==> config.mk <==
export PLATFORM = asap7
export DESIGN_NAME = rv_dmem_arb_flat
export DESIGN_NICKNAME = d
export VERILOG_FILES = /design/src/rtl/rv_dmem_arb_pkg.sv /design/src/rtl/rv_dmem_arb_if.sv /design/src/rtl/rv_arb_pick2.sv /design/src/rtl/rv_dmem_arb.sv /design/src/flat_wrapper.sv
export SDC_FILE = /design/constraint.sdc
export NUM_CORES = 1
export LEC_CHECK = 0
export BUFFER_PORTS_ARGS = -buffer_cell BUFx2_ASAP7_75t_R
export CORE_AREA = 1.2 1.2 19.4 19.6
export CORNER = BC
export CTS_CLUSTER_SIZE = 14
export DETAILED_ROUTE_END_ITERATION = 6
export DIE_AREA = 0 0 20.6 20.8
export PLACE_DENSITY_LB_ADDON = 0.3
export SYNTH_ARGS = -nofsm -noshare
export SYNTH_HDL_FRONTEND = slang
export SYNTH_SLANG_ARGS = --single-unit
==> constraint.sdc <==
# times in ps, capacitances in fF
create_clock -name clk_i -period 160 [get_ports clk_i]
set_clock_uncertainty 15 [all_clocks]
set_input_delay 16 -clock clk_i [delete_from_list [all_inputs] [get_ports clk_i]]
set_output_delay 16 -clock clk_i [all_outputs]
set_load 2 [all_outputs]
==> src/rtl/rv_dmem_arb_pkg.sv <==
// Shared lock-state encodings and master IDs for the data-memory arbiter.
package rv_dmem_arb_pkg;

  typedef enum logic [1:0] {
    ARB_UNLOCKED = 2'd0,
    ARB_LOCK0    = 2'd1,
    ARB_LOCK1    = 2'd2
  } lock_st_e;

  localparam logic ARB_M0 = 1'b0;
  localparam logic ARB_M1 = 1'b1;

endpackage

==> src/rtl/rv_dmem_arb_if.sv <==
// Requester-side and memory-side buses of the data-memory arbiter.
interface rv_dmem_arb_req_if #(
  parameter int AW = 61,
  parameter int DW = 64
);
  logic            req;
  logic            we;
  logic            lock;
  logic [AW-1:0]   addr;
  logic [DW-1:0]   wdata;
  logic [DW/8-1:0] strb;
  logic            gnt;
  logic            rvalid;
  logic [DW-1:0]   rdata;

  modport master (output req, we, lock, addr, wdata, strb, input gnt, rvalid, rdata);
  modport slave  (input req, we, lock, addr, wdata, strb, output gnt, rvalid, rdata);
endinterface

interface rv_dmem_arb_mem_if #(
  parameter int AW = 61,
  parameter int DW = 64
);
  logic            en;
  logic            we;
  logic [AW-1:0]   addr;
  logic [DW-1:0]   wdata;
  logic [DW/8-1:0] strb;
  logic [DW-1:0]   rdata;

  modport master (output en, we, addr, wdata, strb, input rdata);
  modport slave  (input en, we, addr, wdata, strb, output rdata);
endinterface

==> src/rtl/rv_arb_pick2.sv <==
// Combinational 2-way grant picker honouring the lock owner; round-robin on
// contention when RV_DMEM_ARB_RR_EN is defined, otherwise m0 always wins.
module rv_arb_pick2
  import rv_dmem_arb_pkg::*;
(
  input  logic       req0,
  input  logic       req1,
  input  lock_st_e   lock_st,
  input  logic       rr_ptr,
  output logic [1:0] gnt
);

  always_comb begin
    gnt = 2'b00;
    case (lock_st)
      ARB_LOCK0: gnt[0] = req0;
      ARB_LOCK1: gnt[1] = req1;
      default: begin
        if (req0 && req1) begin
`ifdef RV_DMEM_ARB_RR_EN
          // rr_ptr holds the last winner; the other port gets this contention
          if (rr_ptr == ARB_M0) gnt[1] = 1'b1;
          else                  gnt[0] = 1'b1;
`else
          gnt[0] = 1'b1;
`endif
        end else begin
          gnt = {req1, req0};
        end
      end
    endcase
  end

`ifndef RV_DMEM_ARB_RR_EN
  logic unused_rr_ptr;
  assign unused_rr_ptr = rr_ptr;
`endif

endmodule

==> src/rtl/rv_dmem_arb.sv <==
// Two-port arbiter for single-ported data memory: same-cycle grant/command, response 1 cycle later.
// Requesters hold until gnt; locked port excludes the other. Optional macro: RV_DMEM_ARB_RR_EN.
module rv_dmem_arb
  import rv_dmem_arb_pkg::*;
#(
  parameter int AW = 61,
  parameter int DW = 64
) (
  input  logic               clk_i,
  input  logic               rst_i,
  rv_dmem_arb_req_if.slave   m0,
  rv_dmem_arb_req_if.slave   m1,
  rv_dmem_arb_mem_if.master  mem
);

  lock_st_e        lock_q, lock_d;
  logic            req0, req1;
  logic [1:0]      gnt;
  logic            acc, sel;
  logic            rr_q;
  logic            we_mux, lock_mux;
  logic [AW-1:0]   addr_mux;
  logic [DW-1:0]   wdata_mux;
  logic [DW/8-1:0] strb_mux;
  logic            rsp_valid, rsp_id, rsp_we, rsp_live;

  assign req0 = m0.req & ~rst_i;
  assign req1 = m1.req & ~rst_i;

  rv_arb_pick2 u_pick (
    .req0    (req0),
    .req1    (req1),
    .lock_st (lock_q),
    .rr_ptr  (rr_q),
    .gnt     (gnt)
  );

  assign acc = |gnt;
  assign sel = gnt[1];

`ifdef RV_DMEM_ARB_RR_EN
  always_ff @(posedge clk_i) begin
    if (rst_i)                            rr_q <= ARB_M1;
    else if (acc && lock_q == ARB_UNLOCKED) rr_q <= sel;
  end
`else
  assign rr_q = ARB_M1;
`endif

  always_comb begin
    we_mux    = sel ? m1.we    : m0.we;
    lock_mux  = sel ? m1.lock  : m0.lock;
    addr_mux  = sel ? m1.addr  : m0.addr;
    wdata_mux = sel ? m1.wdata : m0.wdata;
    strb_mux  = sel ? m1.strb  : m0.strb;
  end

  always_ff @(posedge clk_i) begin
    if (rst_i) lock_q <= ARB_UNLOCKED;
    else       lock_q <= lock_d;
  end

  always_comb begin
    lock_d = lock_q;
    if (acc) begin
      if (lock_mux) lock_d = sel ? ARB_LOCK1 : ARB_LOCK0;
      else          lock_d = ARB_UNLOCKED;
    end
  end

  assign m0.gnt    = gnt[0];
  assign m1.gnt    = gnt[1];
  assign mem.en    = acc;
  assign mem.we    = acc & we_mux;
  assign mem.addr  = acc ? addr_mux  : '0;
  assign mem.wdata = acc ? wdata_mux : '0;
  assign mem.strb  = (acc && we_mux) ? strb_mux : '0;

  always_ff @(posedge clk_i) begin
    if (rst_i) begin
      rsp_valid <= 1'b0;
      rsp_id    <= ARB_M0;
      rsp_we    <= 1'b0;
    end else begin
      rsp_valid <= acc;
      rsp_id    <= sel;
      rsp_we    <= we_mux;
    end
  end

  // A response registered just before reset must not leak out during reset
  assign rsp_live  = rsp_valid & ~rst_i;
  assign m0.rvalid = rsp_live & (rsp_id == ARB_M0);
  assign m1.rvalid = rsp_live & (rsp_id == ARB_M1);
  assign m0.rdata  = (m0.rvalid && !rsp_we) ? mem.rdata : '0;
  assign m1.rdata  = (m1.rvalid && !rsp_we) ? mem.rdata : '0;

endmodule

==> src/flat_wrapper.sv <==
// flat-port wrapper written by rule: the top's interface ports become plain ports
module rv_dmem_arb_flat import rv_dmem_arb_pkg::*;
#(
  parameter int AW = 61,
  parameter int DW = 64
)
  (clk_i, rst_i, m0_req, m0_we, m0_lock, m0_addr, m0_wdata, m0_strb, m0_gnt, m0_rvalid, m0_rdata, m1_req, m1_we, m1_lock, m1_addr, m1_wdata, m1_strb, m1_gnt, m1_rvalid, m1_rdata, mem_en, mem_we, mem_addr, mem_wdata, mem_strb, mem_rdata);
  rv_dmem_arb_req_if #(.AW(AW), .DW(DW)) m0_i ();
  rv_dmem_arb_req_if #(.AW(AW), .DW(DW)) m1_i ();
  rv_dmem_arb_mem_if #(.AW(AW), .DW(DW)) mem_i ();
  input  logic clk_i;
  input  logic rst_i;
  input wire logic [$bits(m0_i.req)-1:0] m0_req;
  input wire logic [$bits(m0_i.we)-1:0] m0_we;
  input wire logic [$bits(m0_i.lock)-1:0] m0_lock;
  input wire logic [$bits(m0_i.addr)-1:0] m0_addr;
  input wire logic [$bits(m0_i.wdata)-1:0] m0_wdata;
  input wire logic [$bits(m0_i.strb)-1:0] m0_strb;
  output wire logic [$bits(m0_i.gnt)-1:0] m0_gnt;
  output wire logic [$bits(m0_i.rvalid)-1:0] m0_rvalid;
  output wire logic [$bits(m0_i.rdata)-1:0] m0_rdata;
  input wire logic [$bits(m1_i.req)-1:0] m1_req;
  input wire logic [$bits(m1_i.we)-1:0] m1_we;
  input wire logic [$bits(m1_i.lock)-1:0] m1_lock;
  input wire logic [$bits(m1_i.addr)-1:0] m1_addr;
  input wire logic [$bits(m1_i.wdata)-1:0] m1_wdata;
  input wire logic [$bits(m1_i.strb)-1:0] m1_strb;
  output wire logic [$bits(m1_i.gnt)-1:0] m1_gnt;
  output wire logic [$bits(m1_i.rvalid)-1:0] m1_rvalid;
  output wire logic [$bits(m1_i.rdata)-1:0] m1_rdata;
  output wire logic [$bits(mem_i.en)-1:0] mem_en;
  output wire logic [$bits(mem_i.we)-1:0] mem_we;
  output wire logic [$bits(mem_i.addr)-1:0] mem_addr;
  output wire logic [$bits(mem_i.wdata)-1:0] mem_wdata;
  output wire logic [$bits(mem_i.strb)-1:0] mem_strb;
  input wire logic [$bits(mem_i.rdata)-1:0] mem_rdata;
  assign m0_i.req = m0_req;
  assign m0_i.we = m0_we;
  assign m0_i.lock = m0_lock;
  assign m0_i.addr = m0_addr;
  assign m0_i.wdata = m0_wdata;
  assign m0_i.strb = m0_strb;
  assign m0_gnt = m0_i.gnt;
  assign m0_rvalid = m0_i.rvalid;
  assign m0_rdata = m0_i.rdata;
  assign m1_i.req = m1_req;
  assign m1_i.we = m1_we;
  assign m1_i.lock = m1_lock;
  assign m1_i.addr = m1_addr;
  assign m1_i.wdata = m1_wdata;
  assign m1_i.strb = m1_strb;
  assign m1_gnt = m1_i.gnt;
  assign m1_rvalid = m1_i.rvalid;
  assign m1_rdata = m1_i.rdata;
  assign mem_en = mem_i.en;
  assign mem_we = mem_i.we;
  assign mem_addr = mem_i.addr;
  assign mem_wdata = mem_i.wdata;
  assign mem_strb = mem_i.strb;
  assign mem_i.rdata = mem_rdata;
  rv_dmem_arb #(.AW(AW), .DW(DW)) u_core (.clk_i(clk_i), .rst_i(rst_i), .m0(m0_i), .m1(m1_i), .mem(mem_i));
endmodule
# [After elaboration in Yosys (flattened, before gate mapping)]
# Index checks and enable logic that the tools add are counted.
[totals] regBits=5 in_bits=338 word_cells=36
[classes] n_reduce_logical=6 bitwise=8 muxes=16 eq_ne=2
[op_table] op="two-way mux 64 bit" count=4
[op_table] op="two-way mux 61 bit" count=2
[op_table] op="two-way mux 8 bit" count=2
[op_table] op="AND 1 bit" count=6
[op_table] op="logical AND 1 bit" count=4
[op_table] op="two-way mux 1 bit" count=4
[op_table] op="two-way mux 2 bit" count=2
[op_table] op="one-hot mux 1 bit (2 select lines)" count=2
[op_table] op="== test 2 x 1 -> 1 bit, second input constant" count=1
[op_table] op="== test 2 bit, second input constant" count=1
[op_table] op="NOT 1 bit" count=2
[op_table] op="OR reduction 2 bit" count=1
[op_table] op="zero test 1 bit" count=1

# [Logic depth before layout (Yosys ltp)]
# Gate-level depths: netlist of the first run.
[logic_depth] word_depth=8 ltp_mapped=6 depth_no_buf=4

# [Hierarchy]
# Synthesis of the first run repeated with hierarchy kept, for this count alone.
[unflattened] cells_unflattened=362 hier_area_um2=39.978
[by_module_without_submodules] module="rv_dmem_arb" cells_each=357 area_each_um2=39.497 seq_area_each_um2=1.458 n_inst=1
[by_module_without_submodules] module="rv_arb_pick2" cells_each=5 area_each_um2=0.481 seq_area_each_um2=0.000 n_inst=1

# [Least setup slack after synthesis of the first run]
# No wires, ideal clock.
[synth_timing] path_kind="register to output" startpoint="register u_core.lock_q[0]" endpoint="output mem_addr[11]" required_time_ps=129.0 t_arrival_ps=147.4 path_buffers=2 stages_incl_launch_ff=7 setup_slack_ps=-18.4 cell_sequence="DFFHQNx1 -> INVx2 -> MAJx2 -> NOR2x2 -> BUFx6f -> BUFx6f -> AO32x1"
[synth_between] elab_chain_len=4 elab_cells_between_ends=7
[synth_lines] item="start: declaration" line_no="rv_dmem_arb.sv:16" source="lock_st_e lock_q, lock_d;"
[synth_lines] item="start signal: assignment" line_no="rv_dmem_arb.sv:60" source="else lock_q <= lock_d;"
[synth_lines] item="== test 2 bit or == test 2 x 1 -> 1 bit (tied branches)" line_no="rv_arb_pick2.sv:15" source="case (lock_st)"
[synth_lines] item="one-hot mux 1 bit (2 select lines)" line_no="rv_arb_pick2.sv:15"
[synth_lines] item="two-way mux 61 bit or OR reduction 2 bit (tied branches)" line_no="rv_dmem_arb.sv:53, rv_dmem_arb.sv:38"
[synth_lines] item="two-way mux 61 bit *" line_no="rv_dmem_arb.sv:75" source="assign mem.addr = acc ? addr_mux : '0;"
[synth_lines] item="end: declaration" line_no="flat_wrapper.sv:33" source="output wire logic [$bits(mem_i.addr)-1:0] mem_addr;"
# Mark *: on every way between the ends. The rest lies on a longest branch, timed or not.

# [Final worst setup path of the first run]
[layout_timing] startpoint="register u_core.lock_q[1]" endpoint="output mem_wdata[31]"
[layout_between] elab_chain_len=4 elab_cells_between_ends=7
[layout_lines] item="== test 2 bit or == test 2 x 1 -> 1 bit (tied branches)" line_no="rv_arb_pick2.sv:15"
[layout_lines] item="one-hot mux 1 bit (2 select lines)" line_no="rv_arb_pick2.sv:15"
[layout_lines] item="two-way mux 64 bit or OR reduction 2 bit (tied branches)" line_no="rv_dmem_arb.sv:54, rv_dmem_arb.sv:38"
[layout_lines] item="two-way mux 64 bit *" line_no="rv_dmem_arb.sv:76" source="assign mem.wdata = acc ? wdata_mux : '0;"
[layout_lines] item="end: declaration" line_no="flat_wrapper.sv:34" source="output wire logic [$bits(mem_i.wdata)-1:0] mem_wdata;"
# Marked as above.

==> results of run 1 <==
==> what timing repair did <==
item | 4_1_cts | 5_1_grt
resized for setup | 88 | 133
setup endpoints to repair | 268 | 269
setup buffers | 4 | 10
pin swaps | 4 | 24
gates cloned | 6 | 13
hold buffers | 3 | 0
hold endpoints to repair | 2 | 0
==> synthesized netlist by cell type <==
cell,number,area share
AND3x1,74,0.17
NOR2x2,1,0.0038
DFFHQNx1,5,0.038
INVx2,2,0.0031
OR2x2,2,0.0046
AND2x2,67,0.15
BUFx3,8,0.018
OA211x2,11,0.034
AO32x1,125,0.38
BUFx6f,6,0.023
OA21x2,12,0.032
MAJx2,2,0.0069
NAND2x1,2,0.0046
OR3x1,2,0.0046
INVx1,4,0.0046
BUFx2,52,0.10
OAI21x1,2,0.0062
NOR2x1,2,0.0046
==> routing by layer <==
layer,track usage,part of all wire,up-vias
M6,0,0.00030,0
M5,0.0450,0.10,4
M3,0.136,0.39,964
M7,0,0,-
M2,0.151,0.32,3773
M1,-,-,2787
M4,0.0735,0.19,294
==> layout make-up <==
class                   instances  area, µm²
clock buffers                   4      0.379
fillers                      1518        235
inverters                       6      0.306
multi-input cells             305       32.1
flip-flops and latches          5       1.46
well taps                     134       3.91
repair buffers                673       55.5
==> sequential cells by signal, indices dropped and copies added, names as in the netlist <==
signal	flops
u_core.rsp_id	1
u_core.rsp_valid	1
u_core.rsp_we	1
u_core.lock_q	2
==> placed cells by master, fill, tap and decap left out <==
cell        n
AND2x2     53
AND2x4     14
AND3x1     73
AND3x4      1
AO32x1    125
BUFx12f     6
BUFx2     492
BUFx3     127
BUFx4       3
BUFx4f      5
BUFx6f     44
DFFHQNx1    5
INVx1       3
INVx2       3
MAJx2       2
NAND2x1     2
NOR2x1      2
NOR2x2      2
OA211x2    12
OA21x2     13
OAI21x1     2
OR2x2       2
OR3x1       2
==> through the flow <==
step                      cell area, µm²  hold slack (ps)  power (mW)  utilization  setup slack [ps]
after floorplan                     37.9             4.03       0.356            -             -18.1
after global placement              84.6             19.4       0.709        0.258             -34.0
after detailed placement            84.6             19.2       0.706        0.258             -36.7
after CTS                           87.7             1.45       0.823        0.267             -70.7
after global routing                93.6             3.57       0.912        0.285             -81.4
final                               93.6             2.15       0.882        0.285             -74.5
==> kinds of logic after synthesis <==
group,after synthesis,share of synthesized area
AOI/OAI and AO/OA,150,0.457
adders and majority gates,2,0.00693
buffers and inverters,72,0.149
DFF,5,0.0385
and+or+nand+nor,150,0.348
==> power by group <==
part | total [mW] | internal, mW | leakage (nW) | switching, mW
clock network | 0.0730 | 0.0524 | 0.272 | 0.0207
registers | 0.0536 | 0.0512 | 0.805 | 0.00240
logic | 0.755 | 0.434 | 65.8 | 0.321
total | 0.882 | 0.538 | 66.9 | 0.344
==> critical path: stages (launching register included) <==
cell      delay [ps]
DFFHQNx1          39
BUFx3             20
OA21x2            30
BUFx4f            28
AO32x1            29
BUFx2             17
==> worst paths after layout <==
check / startpoint / endpoint / slack [ps] / cells after the start
max: u_core.lock_q[1] / mem_wdata[31] / -75 / 5
max reg2reg: u_core.lock_q[1] / u_core.lock_q[1] / -34 / 7
min: m1_lock / u_core.lock_q[1] / 2 / 5
min reg2reg: u_core.lock_q[1] / u_core.lock_q[1] / 52 / 3
==> key figures, run 1 <==
Floorplanning
  – Die Ht: 20.8 µm
  – Initial Utilization: 0.115
  – # IOs: 605
  – FP Rows: 67
  – Core area: 328 µm²
  – Die width: 20.6 µm
  – Die area: 428 µm²

Route
  – Drt initial violations: 153
  – Vias/cell: 6.94
  – WL/cell: 2.91 µm
  – 1st-pass router iterations: 4
  – Via Count: 7,822
  – Remaining DRCs: 0
  – M3 routed WL: 1270 µm
  – M4 WL: 619 µm
  – Drt total wl: 3290 µm
  – DRT antenna net count: 0
  – M2 WL: 1050 µm

Synthesis
  – Synthesis Warnings: 1
  – Post-Syn Nets: 717
  – Gate Count Post-Synth: 379
  – Cell variety after synth: 18
  – Cell Area, Synth: 37.9 µm²
  – Yosys reg bits: 5
  – Syn Area/Cell: 0.0999 µm²
  – Post-synthesis sequential area ratio: 0.0385

Place
  – Placed cells: 1,089
  – Port buffer count: 604
  – Gpl congestion: 0.635
  – Final HPWL DP: 2680 µm

Setup path
  – Crit-path max FO: 20
  – Worst setup path class: flip-flop to output pin
  – Worst path required time: 129 ps
  – CP Launch Type: flip-flop
  – Worst setup EP type: output pin
  – Crit path arrival time: 204 ps

Clock network
  – Clk slew on worst S/H paths: 9 ps
  – Clock root buffer: BUFx4
  – TritonCTS clock tree: built
  – Htree depth: 1
  – CTS Buf Count: 3
  – Later-pin clock latency in the skew report: 34 ps
  – Max Root-Sink Buffers: 2
  – Clock Sinks: 5

Global route
  – Largest net degree at the start of global routing: 42
  – Global Route Usage Sum: 0.0813
  – First-pass GRT wire length: 4370 µm
  – Grt total ovfl: 0
  – Vias in the first global route: 7,207

Final layout
  – # diodes: 0
  – Fin nets: 1,332
  – P&R area growth vs syn: 147%
  – Ratio of cells with drive above 1 in the final layout: 0.784
  – Post-Layout Cell Count: 1,127

Timing
  – Final slew viol count: 0
  – Slew HR: 0.843
  – Min Tclk post-route: 235 ps
  – Final setup fails: 268
  – Period utilisation layout: 1.47
  – Final worst setup slack: -74.5 ps
  – Unrepaired setup endpoints after global routing: true
  – Fin. Hold Viols: 0
  – F_max: 4260 MHz
  – TNS Setup: -14,280 ps
  – Worst-margin pin slew: 50.2 ps

Pwr
  – VDD IR max: 3.31 mV
  – Pwr per Cell Area: 9420 mW/mm²
  – Leak: 66.9 nW

Min path
  – Min-Delay Path Class: primary input to flip-flop

Outcome
  – Status: complete, but fails checks
  – Violated checks: negative setup slack

Job
  – Max-cap viol count: 0
No activity file was read; power rests on OpenSTA's default activity.
==> run 2, diff against run 1 <==
--- a/config.mk
+++ b/config.mk
@@ -8,7 +8,7 @@
 export BUFFER_PORTS_ARGS = -buffer_cell BUFx2_ASAP7_75t_R
 export CORE_AREA = 1.2 1.2 19.4 19.6
 export CORNER = BC
-export CTS_CLUSTER_SIZE = 14
+export CTS_BUF_LIST = BUFx4_ASAP7_75t_R BUFx8_ASAP7_75t_R BUFx16f_ASAP7_75t_R
 export DETAILED_ROUTE_END_ITERATION = 6
 export DIE_AREA = 0 0 20.6 20.8
 export PLACE_DENSITY_LB_ADDON = 0.3
--- a/constraint.sdc
+++ b/constraint.sdc
@@ -3,4 +3,4 @@
 set_clock_uncertainty 15 [all_clocks]
 set_input_delay 16 -clock clk_i [delete_from_list [all_inputs] [get_ports clk_i]]
 set_output_delay 16 -clock clk_i [all_outputs]
-set_load 2 [all_outputs]
+set_load 10 [all_outputs]
==> run 2 against run 1 <==
Core utilization increased by 9.6 points. Register-to-register slack better by 9 ps. Maximum frequency shrank 5.6%. Count of clock-buffer cells in the layout unchanged. Non-clock buffer count rose by 10. Total power up 62%. Critical endpoint is now mem_addr[21]. The run ends with negative hold slack, negative setup slack unresolved. Combinational power increased by 72%. Hold slack got worse by 9.5 ps. Worst setup slack worse by 14 ps. Clock power rose by 11%.
==> key figures, run 2 (synthesis results as in run 1) <==
Outcome
  – Status: complete, but fails checks
  – Violated checks: negative hold slack, negative setup slack

Final layout
  – Post-Layout Cell Count: 1,137 (+0.89%)
  – Fin area: 125 µm² (+34%)
  – FILL cells: 1,463 (-3.6%)
  – # diodes: 0 (unchanged)
  – Fin nets: 1,342 (+0.75%)
  – Multi-input logic area: 42.6 µm² (+33%)
  – Commonest cells after routing, fill and taps aside: BUFx2 (369), AO32x2 (125), BUFx3 (103), BUFx6f (102), BUFx12f (89)
  – Register name with the most flops: u_core.lock_q
  – Largest register FFs: 2 (unchanged)
  – Total area of sequential cells: 1.47 µm² (+1.0%)
  – Ratio of cells with drive above 1 in the final layout: 0.961 (+0.177)
  – Commonest non-fill, non-tap cell in the layout: BUFx2
  – P&R area growth vs syn: 231%

Timing
  – Min Tclk post-route: 248 ps (+13.9 ps)
  – Fin. Hold Viols: 1 (+1)
  – Unrepaired setup endpoints after global routing: true
  – Final slew viol count: 0 (unchanged)
  – Period utilisation layout: 1.55 (+0.0870)
  – Hold WS: -7.37 ps (-9.52 ps)
  – Worst-margin pin slew: 59.5 ps (+9.23 ps)
  – F_max: 4030 MHz (-5.6%)
  – Final worst setup slack: -88.4 ps (-13.9 ps)
  – Slew HR: 0.814 (-0.0288)
  – Final setup fails: 270 (+0.75%)

Clock network
  – Clk slew on worst S/H paths: 9 ps (about the same)
  – Later-pin clock latency in the skew report: 34 ps (about the same)
  – Clock Sinks: 5 (unchanged)
  – Max Root-Sink Buffers: 2 (unchanged)
  – TritonCTS clock tree: built
  – Htree depth: 1 (unchanged)
  – Hold-fix buffers, CTS: 3 (unchanged)
  – CTS Buf Count: 3 (unchanged)
  – Clock root buffer: BUFx4

Global route
  – Grt total ovfl: 0 (unchanged)
  – First-pass GRT wire length: 5180 µm (+18%)
  – Largest net degree at the start of global routing: 32 (-24%)
  – Vias in the first global route: 7,872 (+9.2%)
  – Global Route Usage Sum: 0.0983 (+0.0170)

Route
  – DRT antenna net count: 0 (unchanged)
  – Drt initial violations: 194 (+27%)
  – 1st-pass router iterations: 5 (+1)
  – Drt total wl: 3780 µm (+15%)
  – Via Count: 8,097 (+3.5%)
  – Remaining DRCs: 0 (unchanged)
  – WL/cell: 3.32 µm (+14%)
  – Vias/cell: 7.12 (+2.6%)

Setup path
  – Crit path arrival time: 217 ps (+14 ps)
  – Crit-path max FO: 31 (+55%)
  – Worst path required time: 129 ps (about the same)
  – CP Launch Type: flip-flop
  – Worst setup path class: flip-flop to output pin
  – Worst setup EP type: output pin

Floorplanning
  – Initial Utilization: 0.115 (unchanged)
  – # IOs: 605 (unchanged)
  – Die width: 20.6 µm (unchanged)
  – Die area: 428 µm² (unchanged)
  – FP Rows: 67 (unchanged)
  – Core area: 328 µm² (unchanged)
  – Die Ht: 20.8 µm (unchanged)

Job
  – Max-cap viol count: 0 (unchanged)

Pwr
  – Leak: 112 nW (+68%)
  – VDD IR max: 2.77 mV (-16%)
  – Pwr per Cell Area: 11,400 mW/mm² (+21%)

Place
  – Port buffer count: 604 (unchanged)
  – Placed cells: 1,094 (+0.46%)
  – Gpl congestion: 0.680 (+7.1%)
  – Placement Cell Area: 96.0 µm² (+14%)
  – Final HPWL DP: 2940 µm (+9.7%)

Min path
  – Min-Delay Path Class: primary input to flip-flop
[run 2: path summary, 6_finish.rpt]
kind / from / slack [ps] / to / cells after the start
hold reg to reg: u_core.lock_q[0] / 49 / u_core.lock_q[0] / 3
hold / removal: m1_req / -7 / u_core.rsp_valid / 2
setup reg to reg: u_core.lock_q[0] / -25 / u_core.lock_q[1] / 6
setup / recovery: u_core.lock_q[0] / -88 / mem_addr[21] / 6
[run 2: routing by layer]
layer,track usage,up-vias,routed length [µm]
M6,0,0,0
M1,-,2805,-
M4,0.0857,293,673
M3,0.185,955,1650
M5,0.0516,0,357
M2,0.164,4044,1090
M7,0,-,0
[run 2: stage by stage]
step	setup TNS (ps)	setup slack, ps	util	total power [mW]	hold slack (ps)
2_1_floorplan	-3669	-32.6	-	0.763	4.14
3_3_place_gp	-10611	-57.4	0.293	1.13	18.4
3_5_place_dp	-10990	-60.1	0.293	1.13	18.4
4_1_cts	-17603	-82.3	0.377	1.42	-8.06
5_1_grt	-19219	-88.3	0.381	1.46	-7.60
6_report	-17796	-88.4	0.381	1.43	-7.37
[run 2: critical path: stages, from the launching register on]
cell and delay, ps:
DFFHQNx1 41, INVx2 7, BUFx3 14, OA21x2 28, BUFx12f 20, AO32x2 37, BUFx6f 18
[run 2: cell type report]
type | instances | share of cell area
Clock buffer | 4 | 0.00326
Inverter | 6 | 0.00245
Multi-Input combinational cell | 305 | 0.341
Sequential cell | 5 | 0.0118
Tap cell | 134 | 0.0312
Timing Repair Buffer | 683 | 0.611
[run 2: timing repair]
action | in CTS | in global routing
cloned | 20 | 1
setup buffers | 15 | 0
resized for setup | 672 | 41
pin swaps | 40 | 8
setup endpoints to repair | 270 | 270
endpoints found under the hold margin | 3 | 1
[run 2: power breakdown]
group | total, mW | switching [mW] | leakage [nW] | internal [mW]
Combinational | 1.30 | 0.709 | 111 | 0.588
Sequential | 0.0542 | 0.00282 | 0.844 | 0.0514
Clock | 0.0811 | 0.0221 | 0.304 | 0.0590
Total | 1.43 | 0.733 | 112 | 0.699
